File: src/rtl/lcd_cmd_ctrl.sv
// HD44780 8-bit write sequencer fed by LSU stores to the LCD register.
// Each store becomes one timed setup/EN-pulse/hold/execute cycle with a 1-deep pending slot.
module lcd_cmd_ctrl #(
  parameter int unsigned T_SETUP = 2,
  parameter int unsigned T_PULSE = 12,
  parameter int unsigned T_HOLD  = 2,
  parameter int unsigned T_EXEC  = 2000,
  parameter int unsigned T_LONG  = 82000
) (
  input  logic        clk_i,
  input  logic        rst_ni,
  input  logic        wr_en_i,
  input  logic [31:0] wr_data_i,
  output logic [31:0] status_o,
  output logic        lcd_on_o,
  output logic        lcd_rs_o,
  output logic        lcd_rw_o,
  output logic        lcd_en_o,
  output logic [7:0]  lcd_data_o
);

  localparam int unsigned MaxSp  = (T_SETUP > T_PULSE) ? T_SETUP : T_PULSE;
  localparam int unsigned MaxShp = (MaxSp > T_HOLD) ? MaxSp : T_HOLD;
  localparam int unsigned MaxEl  = (T_EXEC > T_LONG) ? T_EXEC : T_LONG;
  localparam int unsigned TMax   = (MaxShp > MaxEl) ? MaxShp : MaxEl;
  localparam int unsigned CntW   = $clog2(TMax + 1);

  localparam logic [2:0] StIdle  = 3'd0;
  localparam logic [2:0] StSetup = 3'd1;
  localparam logic [2:0] StPulse = 3'd2;
  localparam logic [2:0] StHold  = 3'd3;
  localparam logic [2:0] StWait  = 3'd4;

  logic [2:0]      state_q, state_d;
  logic [CntW-1:0] cnt_q, cnt_d;
  logic            rs_q, rs_d, on_q, on_d;
  logic [7:0]      data_q, data_d;
  logic            pend_q, pend_d, pend_rs_q, pend_rs_d, pend_on_q, pend_on_d;
  logic [7:0]      pend_data_q, pend_data_d;
  logic            ovf_q, ovf_d;

  logic wr_txn, wr_ctrl, cnt_done, is_long, wait_done, busy;
  logic unused_wr_bits;

  assign wr_txn    = wr_en_i & ~wr_data_i[30];
  assign wr_ctrl   = wr_en_i & wr_data_i[30];
  assign cnt_done  = (cnt_q == '0);
  assign wait_done = (state_q == StWait) && cnt_done;
  // Clear display / return home need the long execute time.
  assign is_long   = ~rs_q && (data_q >= 8'h01) && (data_q <= 8'h03);
  assign unused_wr_bits = ^wr_data_i[29:9];

  always_comb begin
    state_d     = state_q;
    cnt_d       = cnt_q;
    rs_d        = rs_q;
    data_d      = data_q;
    on_d        = on_q;
    pend_d      = pend_q;
    pend_rs_d   = pend_rs_q;
    pend_data_d = pend_data_q;
    pend_on_d   = pend_on_q;
    ovf_d       = ovf_q;

    if (wr_ctrl) begin
      ovf_d = 1'b0;
    end

    if (wr_txn && (state_q != StIdle) && !wait_done) begin
      if (pend_q) begin
        ovf_d = 1'b1;
      end else begin
        pend_d      = 1'b1;
        pend_rs_d   = wr_data_i[8];
        pend_data_d = wr_data_i[7:0];
        pend_on_d   = wr_data_i[31];
      end
    end

    unique case (state_q)
      StIdle: begin
        if (wr_txn) begin
          state_d = StSetup;
          cnt_d   = CntW'(T_SETUP - 1);
          rs_d    = wr_data_i[8];
          data_d  = wr_data_i[7:0];
          on_d    = wr_data_i[31];
        end
      end
      StSetup: begin
        if (cnt_done) begin
          state_d = StPulse;
          cnt_d   = CntW'(T_PULSE - 1);
        end else begin
          cnt_d = cnt_q - CntW'(1);
        end
      end
      StPulse: begin
        if (cnt_done) begin
          state_d = StHold;
          cnt_d   = CntW'(T_HOLD - 1);
        end else begin
          cnt_d = cnt_q - CntW'(1);
        end
      end
      StHold: begin
        if (cnt_done) begin
          state_d = StWait;
          cnt_d   = is_long ? CntW'(T_LONG - 1) : CntW'(T_EXEC - 1);
        end else begin
          cnt_d = cnt_q - CntW'(1);
        end
      end
      StWait: begin
        if (!cnt_done) begin
          cnt_d = cnt_q - CntW'(1);
        end else if (pend_q) begin
          // Pending entry goes straight to SETUP; a same-cycle write refills the slot.
          state_d = StSetup;
          cnt_d   = CntW'(T_SETUP - 1);
          rs_d    = pend_rs_q;
          data_d  = pend_data_q;
          on_d    = pend_on_q;
          pend_d  = wr_txn;
          if (wr_txn) begin
            pend_rs_d   = wr_data_i[8];
            pend_data_d = wr_data_i[7:0];
            pend_on_d   = wr_data_i[31];
          end
        end else if (wr_txn) begin
          state_d = StSetup;
          cnt_d   = CntW'(T_SETUP - 1);
          rs_d    = wr_data_i[8];
          data_d  = wr_data_i[7:0];
          on_d    = wr_data_i[31];
        end else begin
          state_d = StIdle;
        end
      end
      default: begin
        state_d = StIdle;
        cnt_d   = '0;
      end
    endcase
  end

  always_ff @(posedge clk_i) begin
    if (!rst_ni) begin
      state_q     <= StIdle;
      cnt_q       <= '0;
      rs_q        <= 1'b0;
      data_q      <= 8'h00;
      on_q        <= 1'b0;
      pend_q      <= 1'b0;
      pend_rs_q   <= 1'b0;
      pend_data_q <= 8'h00;
      pend_on_q   <= 1'b0;
      ovf_q       <= 1'b0;
    end else begin
      state_q     <= state_d;
      cnt_q       <= cnt_d;
      rs_q        <= rs_d;
      data_q      <= data_d;
      on_q        <= on_d;
      pend_q      <= pend_d;
      pend_rs_q   <= pend_rs_d;
      pend_data_q <= pend_data_d;
      pend_on_q   <= pend_on_d;
      ovf_q       <= ovf_d;
    end
  end

  assign busy       = (state_q != StIdle);
  assign status_o   = {on_q, 28'd0, ovf_q, pend_q, busy};
  assign lcd_on_o   = on_q;
  assign lcd_rs_o   = rs_q;
  assign lcd_rw_o   = 1'b0;
  assign lcd_en_o   = (state_q == StPulse);
  assign lcd_data_o = data_q;

endmodule
File: config.mk
export PLATFORM = ihp-sg13g2
export DESIGN_NAME = lcd_cmd_ctrl
export DESIGN_NICKNAME = d
export VERILOG_FILES = /design/src/rtl/lcd_cmd_ctrl.sv
export SDC_FILE = /design/constraint.sdc
export NUM_CORES = 1
export LEC_CHECK = 0
export BUFFER_PORTS_ARGS = -buffer_cell sg13g2_buf_2
export CAP_MARGIN = 20
export CORE_UTILIZATION = 53
export CTS_CLUSTER_DIAMETER = 40
export DETAILED_ROUTE_END_ITERATION = 8
export PLACE_DENSITY = 0.92
export SETUP_SLACK_MARGIN = 0.05
export SLEW_MARGIN = 0
export SYNTH_ARGS = -nofsm -noshare
export SYNTH_HDL_FRONTEND = slang
export SYNTH_SLANG_ARGS = --single-unit
File: constraint.sdc
create_clock -name clk_i -period 1.55 [get_ports clk_i]
set_input_delay 0.0775 -clock clk_i [delete_from_list [all_inputs] [get_ports clk_i]]
set_output_delay 0.0775 -clock clk_i [all_outputs]
set_load 0.005 [all_outputs]
==> impl_results.rst, run 1 <==
.. list-table::
   :header-rows: 1

   * - Metric
     - Value
   * - Run status
     - completed
   * - Number of placement rows
     - 24
   * - Clock tree from TritonCTS
     - built
   * - Layout cell share with drive strength beyond 1
     - 0.128
   * - Count of boundary I/O pins
     - 79
   * - # Taps
     - 0
   * - Number of endpoints with negative hold slack in the final report
     - 0
   * - Setup crit end kind
     - flop
   * - Final-layout worst hold slack
     - 32.5 ps
   * - Most numerous cell in the Yosys netlist
     - sg13g2_buf_1
   * - Number of sinks driven by the clock tree
     - 42
   * - Critical Path RT
     - 1650 ps
   * - Final Critical Period
     - 1480 ps
   * - Worst-path fanout max
     - 7
   * - WL/cell
     - between 20 and 25 um
   * - Length of the first detailed-routing pass in iterations
     - 4
   * - Maximum capacitance violations
     - 0
   * - Global-route wire length before repair
     - between 10 and 15 mm
   * - Final Net Count
     - 460
   * - Antenna Diode Count
     - 0
   * - Final instance area
     - ~5500 um2
   * - Top cells by instance count after synthesis
     - sg13g2_buf_1, sg13g2_dfrbpq_1, sg13g2_nand2_1, sg13g2_o21ai_1, sg13g2_nor2_1
   * - Worst setup SP type
     - flop
   * - Die Span Y
     - 129 um
   * - Netlist cell types
     - 34
   * - CTS max path bufs
     - 2
   * - Yosys reg bits
     - 42
   * - Worst Hold Path Cells
     - 2
   * - Slew headroom
     - 0.912
   * - Initial drt markers
     - 177
   * - Final Cycle Share
     - 0.956
   * - Top cell type by total area after synthesis
     - sg13g2_dfrbpq_1
   * - Number of antenna violations at the first check in global routing
     - 0
   * - GRT Residual Overflow
     - 0
   * - Max Clock Freq
     - a little under 700 MHz
   * - Total of fill cells in the finished design
     - 431
   * - Total of warnings raised by yosys
     - 1
   * - Post-synthesis sequential area ratio
     - 0.442
   * - Worst R2R Start
     - cnt_q[0]$_SDFF_PN0_
   * - Top_reg_cell synth
     - sg13g2_dfrbpq_1
   * - Static Leak
     - ~210 nW
   * - Post-detail-place hpwl
     - 7.01 mm
   * - Slew @ Worst Pin
     - 220 ps
   * - Layout Utilization
     - 0.655
   * - Initial Utilization
     - 0.552
   * - Pins over their fanout limit
     - 0
   * - DRC viols
     - 0
   * - Post-Route WL
     - 8.96 mm
   * - Capturing point of the worst reg2reg path
     - cnt_q[14]$_SDFF_PN0_
   * - P per Cell Area
     - 824 nW/um2
   * - Maximum VDD drop
     - 12.5 mV
   * - Number of CTS-inserted buffers
     - 9
   * - Vias after detailed routing
     - between 2000 and 2500
   * - Post-synthesis average cell area
     - 14.1 um2
   * - Number of standard cells after synthesis
     - 330
   * - Area occupied by multi-input gates
     - approximately 2200 um2
   * - Number of global-route vias before repair
     - 2387
   * - Clk slew on worst S/H paths
     - 40 ps
   * - Total Neg Setup Slack
     - 0 ps
   * - Post-route antenna net violation count
     - 0
   * - Synth Cell Area
     - 4660 um2
   * - Post-synth top area share
     - 0.442
   * - Pin count of the biggest net entering global routing
     - 9
   * - Critical path type
     - reg -> reg
   * - Number of H-tree levels
     - 3
   * - Core footprint
     - about 8400 um2
   * - Number of endpoints failing setup at the final stage
     - 0
   * - Syn-to-layout area delta
     - 18.7%
   * - Start point of the worst hold path
     - wr_en_i
   * - Clock root buffer
     - sg13g2_buf_4
   * - Path class of the lowest-slack min-delay path
     - in -> reg
   * - Unrepaired setup endpoints after global routing
     - false
   * - Internal reg-to-reg setup slack
     - a little under 70 ps
   * - Worst-skew pair later-pin latency
     - 220 ps
   * - Number of I/O port buffers
     - 28
   * - Slew Viols, Final
     - 0
   * - Data arrival time of the critical path
     - 1580 ps
   * - Worst clock skew
     - roughly 5.4 ps
   * - Sequential standard cell area
     - a little over 2000 um2
   * - Biggest area contributors in the synthesized netlist
     - sg13g2_dfrbpq_1, sg13g2_buf_1, sg13g2_o21ai_1, sg13g2_nand2_1, sg13g2_a21oi_1
   * - Aggregate global-route resource usage
     - 0.0756
   * - Floorplan die area
     - 16600 um2
   * - Via density per instance
     - 5.61
   * - GP Congestion
     - approximately 0.49
   * - Width of the die
     - 129 um
   * - Depth of the most critical reg-to-reg path
     - 9
   * - Hold Path End
     - ovf_q$_SDFF_PN0_
   * - Post-placement cell area
     - 5250 um2
area by class of cell:
| cell class | instances | area share |
|---|---|---|
| multi-input combinational | 225 | 0.393 |
| sequential | 42 | 0.372 |
| tie | 71 | 0.0931 |
| clock buffer | 9 | 0.0236 |
| timing repair buffer | 66 | 0.102 |
| inverter | 10 | 0.00984 |
| clock inverter | 6 | 0.00590 |
cell usage in the layout (no fill, tap or decap):
cell type,count
sg13g2_xnor2_1,1
sg13g2_buf_2,34
sg13g2_nand2b_1,6
sg13g2_inv_1,16
sg13g2_o21ai_1,33
sg13g2_nor4_1,3
sg13g2_and2_1,14
sg13g2_nor2_2,1
sg13g2_tiehi,42
sg13g2_and3_1,1
sg13g2_or3_1,1
sg13g2_nand2_2,2
sg13g2_a21oi_1,22
sg13g2_nor3_2,2
sg13g2_nand2_1,37
sg13g2_and4_1,1
sg13g2_tielo,29
sg13g2_dfrbpq_1,41
sg13g2_nor2_1,24
sg13g2_nand4_1,4
sg13g2_a21oi_2,1
sg13g2_nand3b_1,3
sg13g2_nor3_1,18
sg13g2_mux2_1,10
sg13g2_buf_4,11
sg13g2_xor2_1,1
sg13g2_or4_1,3
sg13g2_dfrbpq_2,1
sg13g2_nor2b_1,11
sg13g2_a22oi_1,6
sg13g2_dlygate4sd3_1,1
sg13g2_or2_1,4
sg13g2_nand3_1,10
sg13g2_a221oi_1,3
sg13g2_buf_1,29
sg13g2_nor4_2,3
metrics by stage:
step	std cells	total power [W]	setup slack (ps)
after floorplan	399	0.00343	269
after global placement	406	0.00383	116
after detailed placement	406	0.00390	59.0
after CTS	422	0.00437	64.9
after global routing	429	0.00484	18.7
final	429	0.00456	68.4
sequential cells by signal, summed over array words and instances, names as in the netlist:
register and cells:
pend_rs_q 1, lcd_on_o 1, pend_data_q 8, lcd_rs_o 1, ovf_q 1, pend_on_q 1, pend_q 1, state_q 3
lcd_data_o 8, cnt_q 17
worst max path at each step:
| stage | from | end | slack, ps | cells past startpoint |
|---|---|---|---|---|
| 6_report | cnt_q[0]$_SDFF_PN0_ | cnt_q[14]$_SDFF_PN0_ | 70 | 9 |
| 5_1_grt | cnt_q[0]$_SDFF_PN0_ | cnt_q[13]$_SDFF_PN0_ | 20 | 10 |
| 4_1_cts | cnt_q[6]$_SDFF_PN0_ | cnt_q[14]$_SDFF_PN0_ | 60 | 8 |
| 3_5_place_dp | cnt_q[6]$_SDFF_PN0_ | cnt_q[14]$_SDFF_PN0_ | 60 | 8 |
| 3_3_place_gp | cnt_q[6]$_SDFF_PN0_ | cnt_q[14]$_SDFF_PN0_ | 120 | 8 |
| 2_1_floorplan | cnt_q[0]$_SDFF_PN0_ | pend_data_q[0]$_SDFF_PN0_ | 270 | 8 |
routing by layer:
layer	routed length, um	vias up	global-route usage
Metal4	498	0	0.00287
Metal5	0	-	0
Metal1	-	1255	-
Metal2	4950	1070	0.199
Metal3	3510	82	0.111
critical path, stage by stage (launching register included):
cell,delay (ps)
sg13g2_dfrbpq_1,210
sg13g2_nor3_2,140
sg13g2_nand4_1,150
sg13g2_buf_2,120
sg13g2_buf_1,110
sg13g2_buf_2,130
sg13g2_nor4_2,190
sg13g2_a21oi_1,110
sg13g2_o21ai_1,110
sg13g2_a21oi_1,80
cells by family (layout without fill, tap and decap cells):
logic type / count (synthesis) / in the layout / synth area share
and+or+nand+nor: 148 / 148 / 0.282
AOI/OAI and AO/OA: 65 / 65 / 0.134
buffers and inverters: 61 / 91 / 0.0946
DFF: 42 / 42 / 0.442
muxes: 10 / 10 / 0.0389
other: 2 / 71 / 0.00312
xor gates and xnor gates: 2 / 2 / 0.00623
report_power, final:
group          internal (W)  switching [W]
Sequential          0.00183       0.000157
Combinational      0.000862        0.00124
Clock              0.000225       0.000248
what timing repair did:
| action | 4_1_cts | 5_1_grt |
|---|---|---|
| setup buffers | 1 | 6 |
| hold endpoints to repair | 0 | 1 |
| pin swaps | 2 | 4 |
| resized for setup | 0 | 7 |
| hold buffers | 0 | 1 |
| endpoints found under the setup margin | 2 | 25 |
Note: power is estimated with default switching activity, not from simulation.
==> inputs of run 2 (changes only) <==
Settings changed: CORE_ASPECT_RATIO set to 1.75.
==> impl_results.rst, run 2 (synthesized netlist as in run 1, its figures left out) <==
.. list-table::
   :header-rows: 1

   * - Metric
     - Value
   * - Slew Viols, Final
     - 0
   * - Post-detail-place hpwl
     - ~7.3 mm
   * - Aggregate global-route resource usage
     - 0.0776
   * - Worst-path fanout max
     - 4
   * - Core footprint
     - ~8500 um2
   * - Min setup slack post-route
     - roughly 28 ps
   * - Clk slew on worst S/H paths
     - around 50 ps
   * - P per Cell Area
     - 844 nW/um2
   * - Floorplan die area
     - roughly 17000 um2
   * - # Taps
     - 0
   * - Leading cell type in the layout, fill and taps excluded
     - sg13g2_tiehi
   * - Final Cycle Share
     - 0.982
   * - Syn-to-layout area delta
     - 19.2%
   * - Final instance area
     - 5550 um2
   * - Critical path type
     - reg -> reg
   * - Worst slack after detailed placement
     - 70.2 ps
   * - Pins over their fanout limit
     - 0
   * - Number of H-tree levels
     - 3
   * - Width of the die
     - 106 um
   * - Pin count of the biggest net entering global routing
     - 9
   * - DRC viols
     - 0
   * - Slew headroom
     - 0.883
   * - Max Clock Freq
     - 657 MHz
   * - Number of global-route vias before repair
     - roughly 2300
   * - Final Critical Period
     - 1520 ps
   * - Final Net Count
     - 459
   * - Number of antenna violations at the first check in global routing
     - 0
   * - Critical-path top delay cell
     - sg13g2_nand4_1
   * - Cell with the most instances on the worst path
     - sg13g2_buf_1
   * - Post-route antenna net violation count
     - 0
   * - Count of boundary I/O pins
     - 79
   * - Critical-path cell list
     - nor3_2, nand4_1, buf_1, o21ai_1, nand3_1, buf_4, buf_1, nor2b_1, nor3_1
   * - Commonest non-fill, non-tap cells in the layout
     - sg13g2_tiehi, sg13g2_dfrbpq_1, sg13g2_nand2_1
   * - Maximum capacitance violations
     - 0
   * - Power consumption
     - 0.00468 W
   * - WL/cell
     - ~22 um
   * - Layout cell share with drive strength beyond 1
     - 0.138
   * - Worst-skew pair later-pin latency
     - approximately 230 ps
   * - Number of endpoints failing setup at the final stage
     - 0
   * - Number of flip-flops under the largest register name
     - 17
   * - Die Span Y
     - 159 um
   * - GRT Residual Overflow
     - 0
   * - Number of CTS-inserted buffers
     - 9
   * - Static Leak
     - 216 nW
   * - GP Congestion
     - 0.547
   * - Post-placement cell area
     - roughly 5300 um2
   * - Buffers and inverters on the worst path
     - 3
   * - Clock root buffer
     - sg13g2_buf_4
   * - CTS max path bufs
     - 2
   * - Worst clock skew
     - 4.50 ps
   * - Maximum VDD drop
     - around 11 mV
   * - Number of endpoints with negative hold slack in the final report
     - 0
   * - Global-route wire length before repair
     - roughly 14 mm
   * - Largest stage delay on the critical path
     - 220 ps
   * - Vias after detailed routing
     - 2440
   * - Number of placement rows
     - 32
   * - Run status
     - completed
   * - Initial drt markers
     - 244
   * - Via density per instance
     - 5.70
   * - Total of fill cells in the finished design
     - 424
   * - Layout Utilization
     - 0.651
   * - Top reg by flops
     - cnt_q
   * - Worst setup SP type
     - flop
   * - Slew @ Worst Pin
     - 293 ps
   * - Antenna Diode Count
     - 0
   * - Data arrival time of the critical path
     - 1610 ps
   * - Critical Path RT
     - 1630 ps
   * - Clock tree from TritonCTS
     - built
   * - Setup crit end kind
     - flop
   * - Post-Route WL
     - just over 9 mm
   * - Length of the first detailed-routing pass in iterations
     - 4
   * - Path class of the lowest-slack min-delay path
     - in -> reg
   * - CTS Hold Bufs
     - 0
   * - Number of sinks driven by the clock tree
     - between 40 and 50
   * - Number of I/O port buffers
     - 28
   * - Kind of cell adding the most delay to the critical path
     - simple AND/OR/NAND/NOR gates
   * - Initial Utilization
     - 0.546
## run 2: stage by stage
stage / std cells / hold WS [ps] / TNS (ps)
floorplan: 399 / 164 / 0
global placement: 407 / 246 / 0
detailed placement: 407 / 265 / 0
CTS: 422 / 18.2 / 0
global route: 428 / 5.54 / -546
finish: 428 / 26.8 / 0
## run 2: path summary, 6_finish.rpt
path,from,end,slack (ps),cells after the start
max,cnt_q[0]$_SDFF_PN0_,lcd_data_o[5]$_SDFFE_PN0P_,30,9
min,wr_data_i[30],ovf_q$_SDFF_PN0_,30,2
max reg2reg,cnt_q[0]$_SDFF_PN0_,lcd_data_o[5]$_SDFFE_PN0P_,30,9
min reg2reg,ovf_q$_SDFF_PN0_,ovf_q$_SDFF_PN0_,330,2
## run 2: final cells by class
class / count / area, um2 / area share
clock buffers: 9 / 131 / 0.0235
clock inverters: 6 / 32.7 / 0.00588
inverters: 10 / 54.4 / 0.00980
multi-input cells: 225 / 2180 / 0.393
flip-flops and latches: 42 / 2060 / 0.371
tie cells: 71 / 515 / 0.0928
repair buffers: 65 / 577 / 0.104
## run 2: timing repair
action | 4_1_cts | 5_1_grt
setup buffers | 0 | 6
endpoints found under the setup margin | 1 | 29
pin swaps | 1 | 4
cloned | 0 | 0
resized for setup | 0 | 9
## run 2: worst reg2reg max path, stage by stage, from the launching register on
cell and delay [ps]:
sg13g2_dfrbpq_2 210, sg13g2_nor3_2 120, sg13g2_nand4_1 220, sg13g2_buf_1 140
sg13g2_o21ai_1 160, sg13g2_nand3_1 140, sg13g2_buf_4 110, sg13g2_buf_1 90
sg13g2_nor2b_1 80, sg13g2_nor3_1 110
## run 2: layer usage
metal / up-vias / wire [um] / GRT usage
Metal1: 1246 / - / -
Metal2: 1069 / 5480 / 0.235
Metal3: 125 / 3010 / 0.0873
Metal4: 0 / 827 / 0.00357
Metal5: - / 0 / 0
## run 2: where the power goes
part	total [W]	switching (W)	internal (W)
combinational	0.00223	0.00132	0.000911
sequential	0.00197	0.000148	0.00183
clock	0.000483	0.000257	0.000225
total	0.00468	0.00172	0.00296
==> inputs of run 3 (changes only) <==
Clock period 1.55 ns to 1.9 ns, I/O delays scaled along.
==> impl_results.rst, run 3 (synthesized netlist as in run 1, its figures left out) <==
.. list-table::
   :header-rows: 1

   * - Metric
     - Value
   * - Run status
     - completed
   * - Static Leak
     - 218 nW
   * - Cts repair resizes
     - 0
   * - Total of fill cells in the finished design
     - 466
   * - Number of antenna violations at the first check in global routing
     - 0
   * - Maximum capacitance violations
     - 0
   * - Core footprint
     - 8530 um2
   * - Number of global-route vias before repair
     - ~2300
   * - Clock network fraction of design power
     - 0.109
   * - Cell Int Power
     - 0.00226 W
   * - Fraction of power spent switching nets
     - 0.365
   * - Slew headroom
     - 0.884
   * - P per Cell Area
     - ~660 nW/um2
   * - Final Critical Period
     - between 1500 and 2000 ps
   * - Max Clock Freq
     - 615 MHz
   * - Layout Utilization
     - 0.631
   * - Number of endpoints with negative hold slack in the final report
     - 0
   * - Total Neg Setup Slack
     - 0 ps
   * - DRC viols
     - 0
   * - Min setup slack post-route
     - 273 ps
   * - Clk slew on worst S/H paths
     - 50 ps
   * - GRT Residual Overflow
     - 0
   * - Count of boundary I/O pins
     - 79
   * - Power spent charging and discharging nets
     - between 0.001 and 0.0015 W
   * - Worst clock skew
     - 5.65 ps
   * - Final Cycle Share
     - 0.856
   * - Number of CTS-inserted buffers
     - 9
   * - Aggregate global-route resource usage
     - 0.0753
   * - Metal2 routed wirelength after detailed routing
     - 5.05 mm
   * - WL/cell
     - around 21 um
   * - Number of I/O port buffers
     - 28
   * - Critical Path RT
     - 2010 ps
   * - Worst slack after detailed placement
     - 317 ps
   * - GP Congestion
     - 0.541
   * - Sum of Metal3 wire segment lengths after detailed routing
     - roughly 3 mm
   * - Number of flip-flops under the largest register name
     - 17
   * - Clock root buffer
     - sg13g2_buf_4
   * - Pins over their fanout limit
     - 0
   * - Worst-path fanout max
     - 7
   * - Global-route wire length before repair
     - 14.1 mm
   * - Internal reg-to-reg setup slack
     - 270 ps
   * - Number of endpoints failing setup at the final stage
     - 0
   * - Combinational share of power
     - 0.441
   * - Floorplan die area
     - between 15000 and 20000 um2
   * - Die Span Y
     - 159 um
   * - Initial Utilization
     - 0.546
   * - Slew @ Worst Pin
     - roughly 290 ps
   * - Final Net Count
     - 447
   * - Post-detail-place hpwl
     - approximately 7.0 mm
   * - Unrepaired setup endpoints after global routing
     - false
   * - CTS max path bufs
     - 2
   * - Initial drt markers
     - between 200 and 250
   * - Area occupied by multi-input gates
     - around 2100 um2
   * - Vias after detailed routing
     - 2385
   * - Pin count of the biggest net entering global routing
     - 9
   * - Length of routed Metal4 wiring
     - 654 um
   * - Antenna Diode Count
     - 0
   * - Number of H-tree levels
     - 3
   * - Post-route antenna net violation count
     - 0
   * - Commonest non-fill, non-tap cells in the layout
     - sg13g2_dfrbpq_1, sg13g2_tiehi, sg13g2_nand2_1
   * - Post-CTS Setup Repair Bufs
     - 0
   * - Post-Route WL
     - 8.65 mm
   * - Worst setup SP type
     - flop
   * - Syn-to-layout area delta
     - 15.5%
   * - Flop pwr share
     - 0.450
   * - Worst-skew pair later-pin latency
     - 230 ps
   * - Number of placement rows
     - 32
   * - Width of the die
     - about 110 um
   * - Critical path type
     - reg -> reg
   * - Sequential standard cell area
     - between 2000 and 2500 um2
   * - Data arrival time of the critical path
     - 1730 ps
   * - Path class of the lowest-slack min-delay path
     - in -> reg
   * - Length of the first detailed-routing pass in iterations
     - 4
   * - Layout cell share with drive strength beyond 1
     - 0.108
   * - Setup crit end kind
     - flop
   * - Number of sinks driven by the clock tree
     - 42
   * - # Taps
     - 0
   * - Via density per instance
     - 5.73
   * - CTS Hold Bufs
     - 0
   * - Clock tree from TritonCTS
     - built
   * - Top reg by flops
     - cnt_q
   * - Slew Viols, Final
     - 0
   * - Maximum VDD drop
     - 7.77 mV
-- run 3: layout make-up --
class                   instances  share of cell area
clock buffers                   9              0.0243
clock inverters                 6             0.00607
inverters                      10              0.0101
multi-input cells             225               0.399
flip-flops and latches         42               0.382
tie cells                      71              0.0958
repair buffers                 53              0.0826
-- run 3: power by group through the flow --
stage	logic (W)	clock network (W)	registers, W
after floorplan	0.00122	0	0.00157
after global placement	0.00146	0	0.00161
final	0.00157	0.000388	0.00161
after CTS	0.00155	0.000401	0.00161
after detailed placement	0.00153	0	0.00162
after global routing	0.00176	0.000439	0.00163
-- run 3: final timing paths --
kind                  startpoint                   end  depth (start not counted)
max          cnt_q[0]$_SDFF_PN0_  cnt_q[14]$_SDFF_PN0_                          8
min                wr_data_i[30]      ovf_q$_SDFF_PN0_                          2
max reg2reg  cnt_q[0]$_SDFF_PN0_  cnt_q[14]$_SDFF_PN0_                          8
min reg2reg     ovf_q$_SDFF_PN0_      ovf_q$_SDFF_PN0_                          2
-- run 3: layer usage --
metal	GRT usage	part of all wire
Metal5	0	0
Metal2	0.222	0.58
Metal3	0.0856	0.34
Metal4	0.00769	0.076
-- run 3: critical path, stage by stage, from the launching register on --
cell,delay (ps)
sg13g2_dfrbpq_1,210
sg13g2_nor3_2,220
sg13g2_nand4_1,250
sg13g2_buf_1,160
sg13g2_buf_1,160
sg13g2_nor4_2,200
sg13g2_a21oi_1,130
sg13g2_o21ai_1,110
sg13g2_a21oi_1,70
-- run 3: metrics by stage --
step | area, um2 | total power (W) | instances | hold WS, ps
floorplan | 5160 | 0.00280 | 399 | 181
global placement | 5220 | 0.00308 | 401 | 266
detailed placement | 5220 | 0.00315 | 401 | 274
CTS | 5380 | 0.00356 | 416 | 26.4
global route | 5380 | 0.00383 | 416 | 12.1
finish | 5380 | 0.00357 | 416 | 36.7
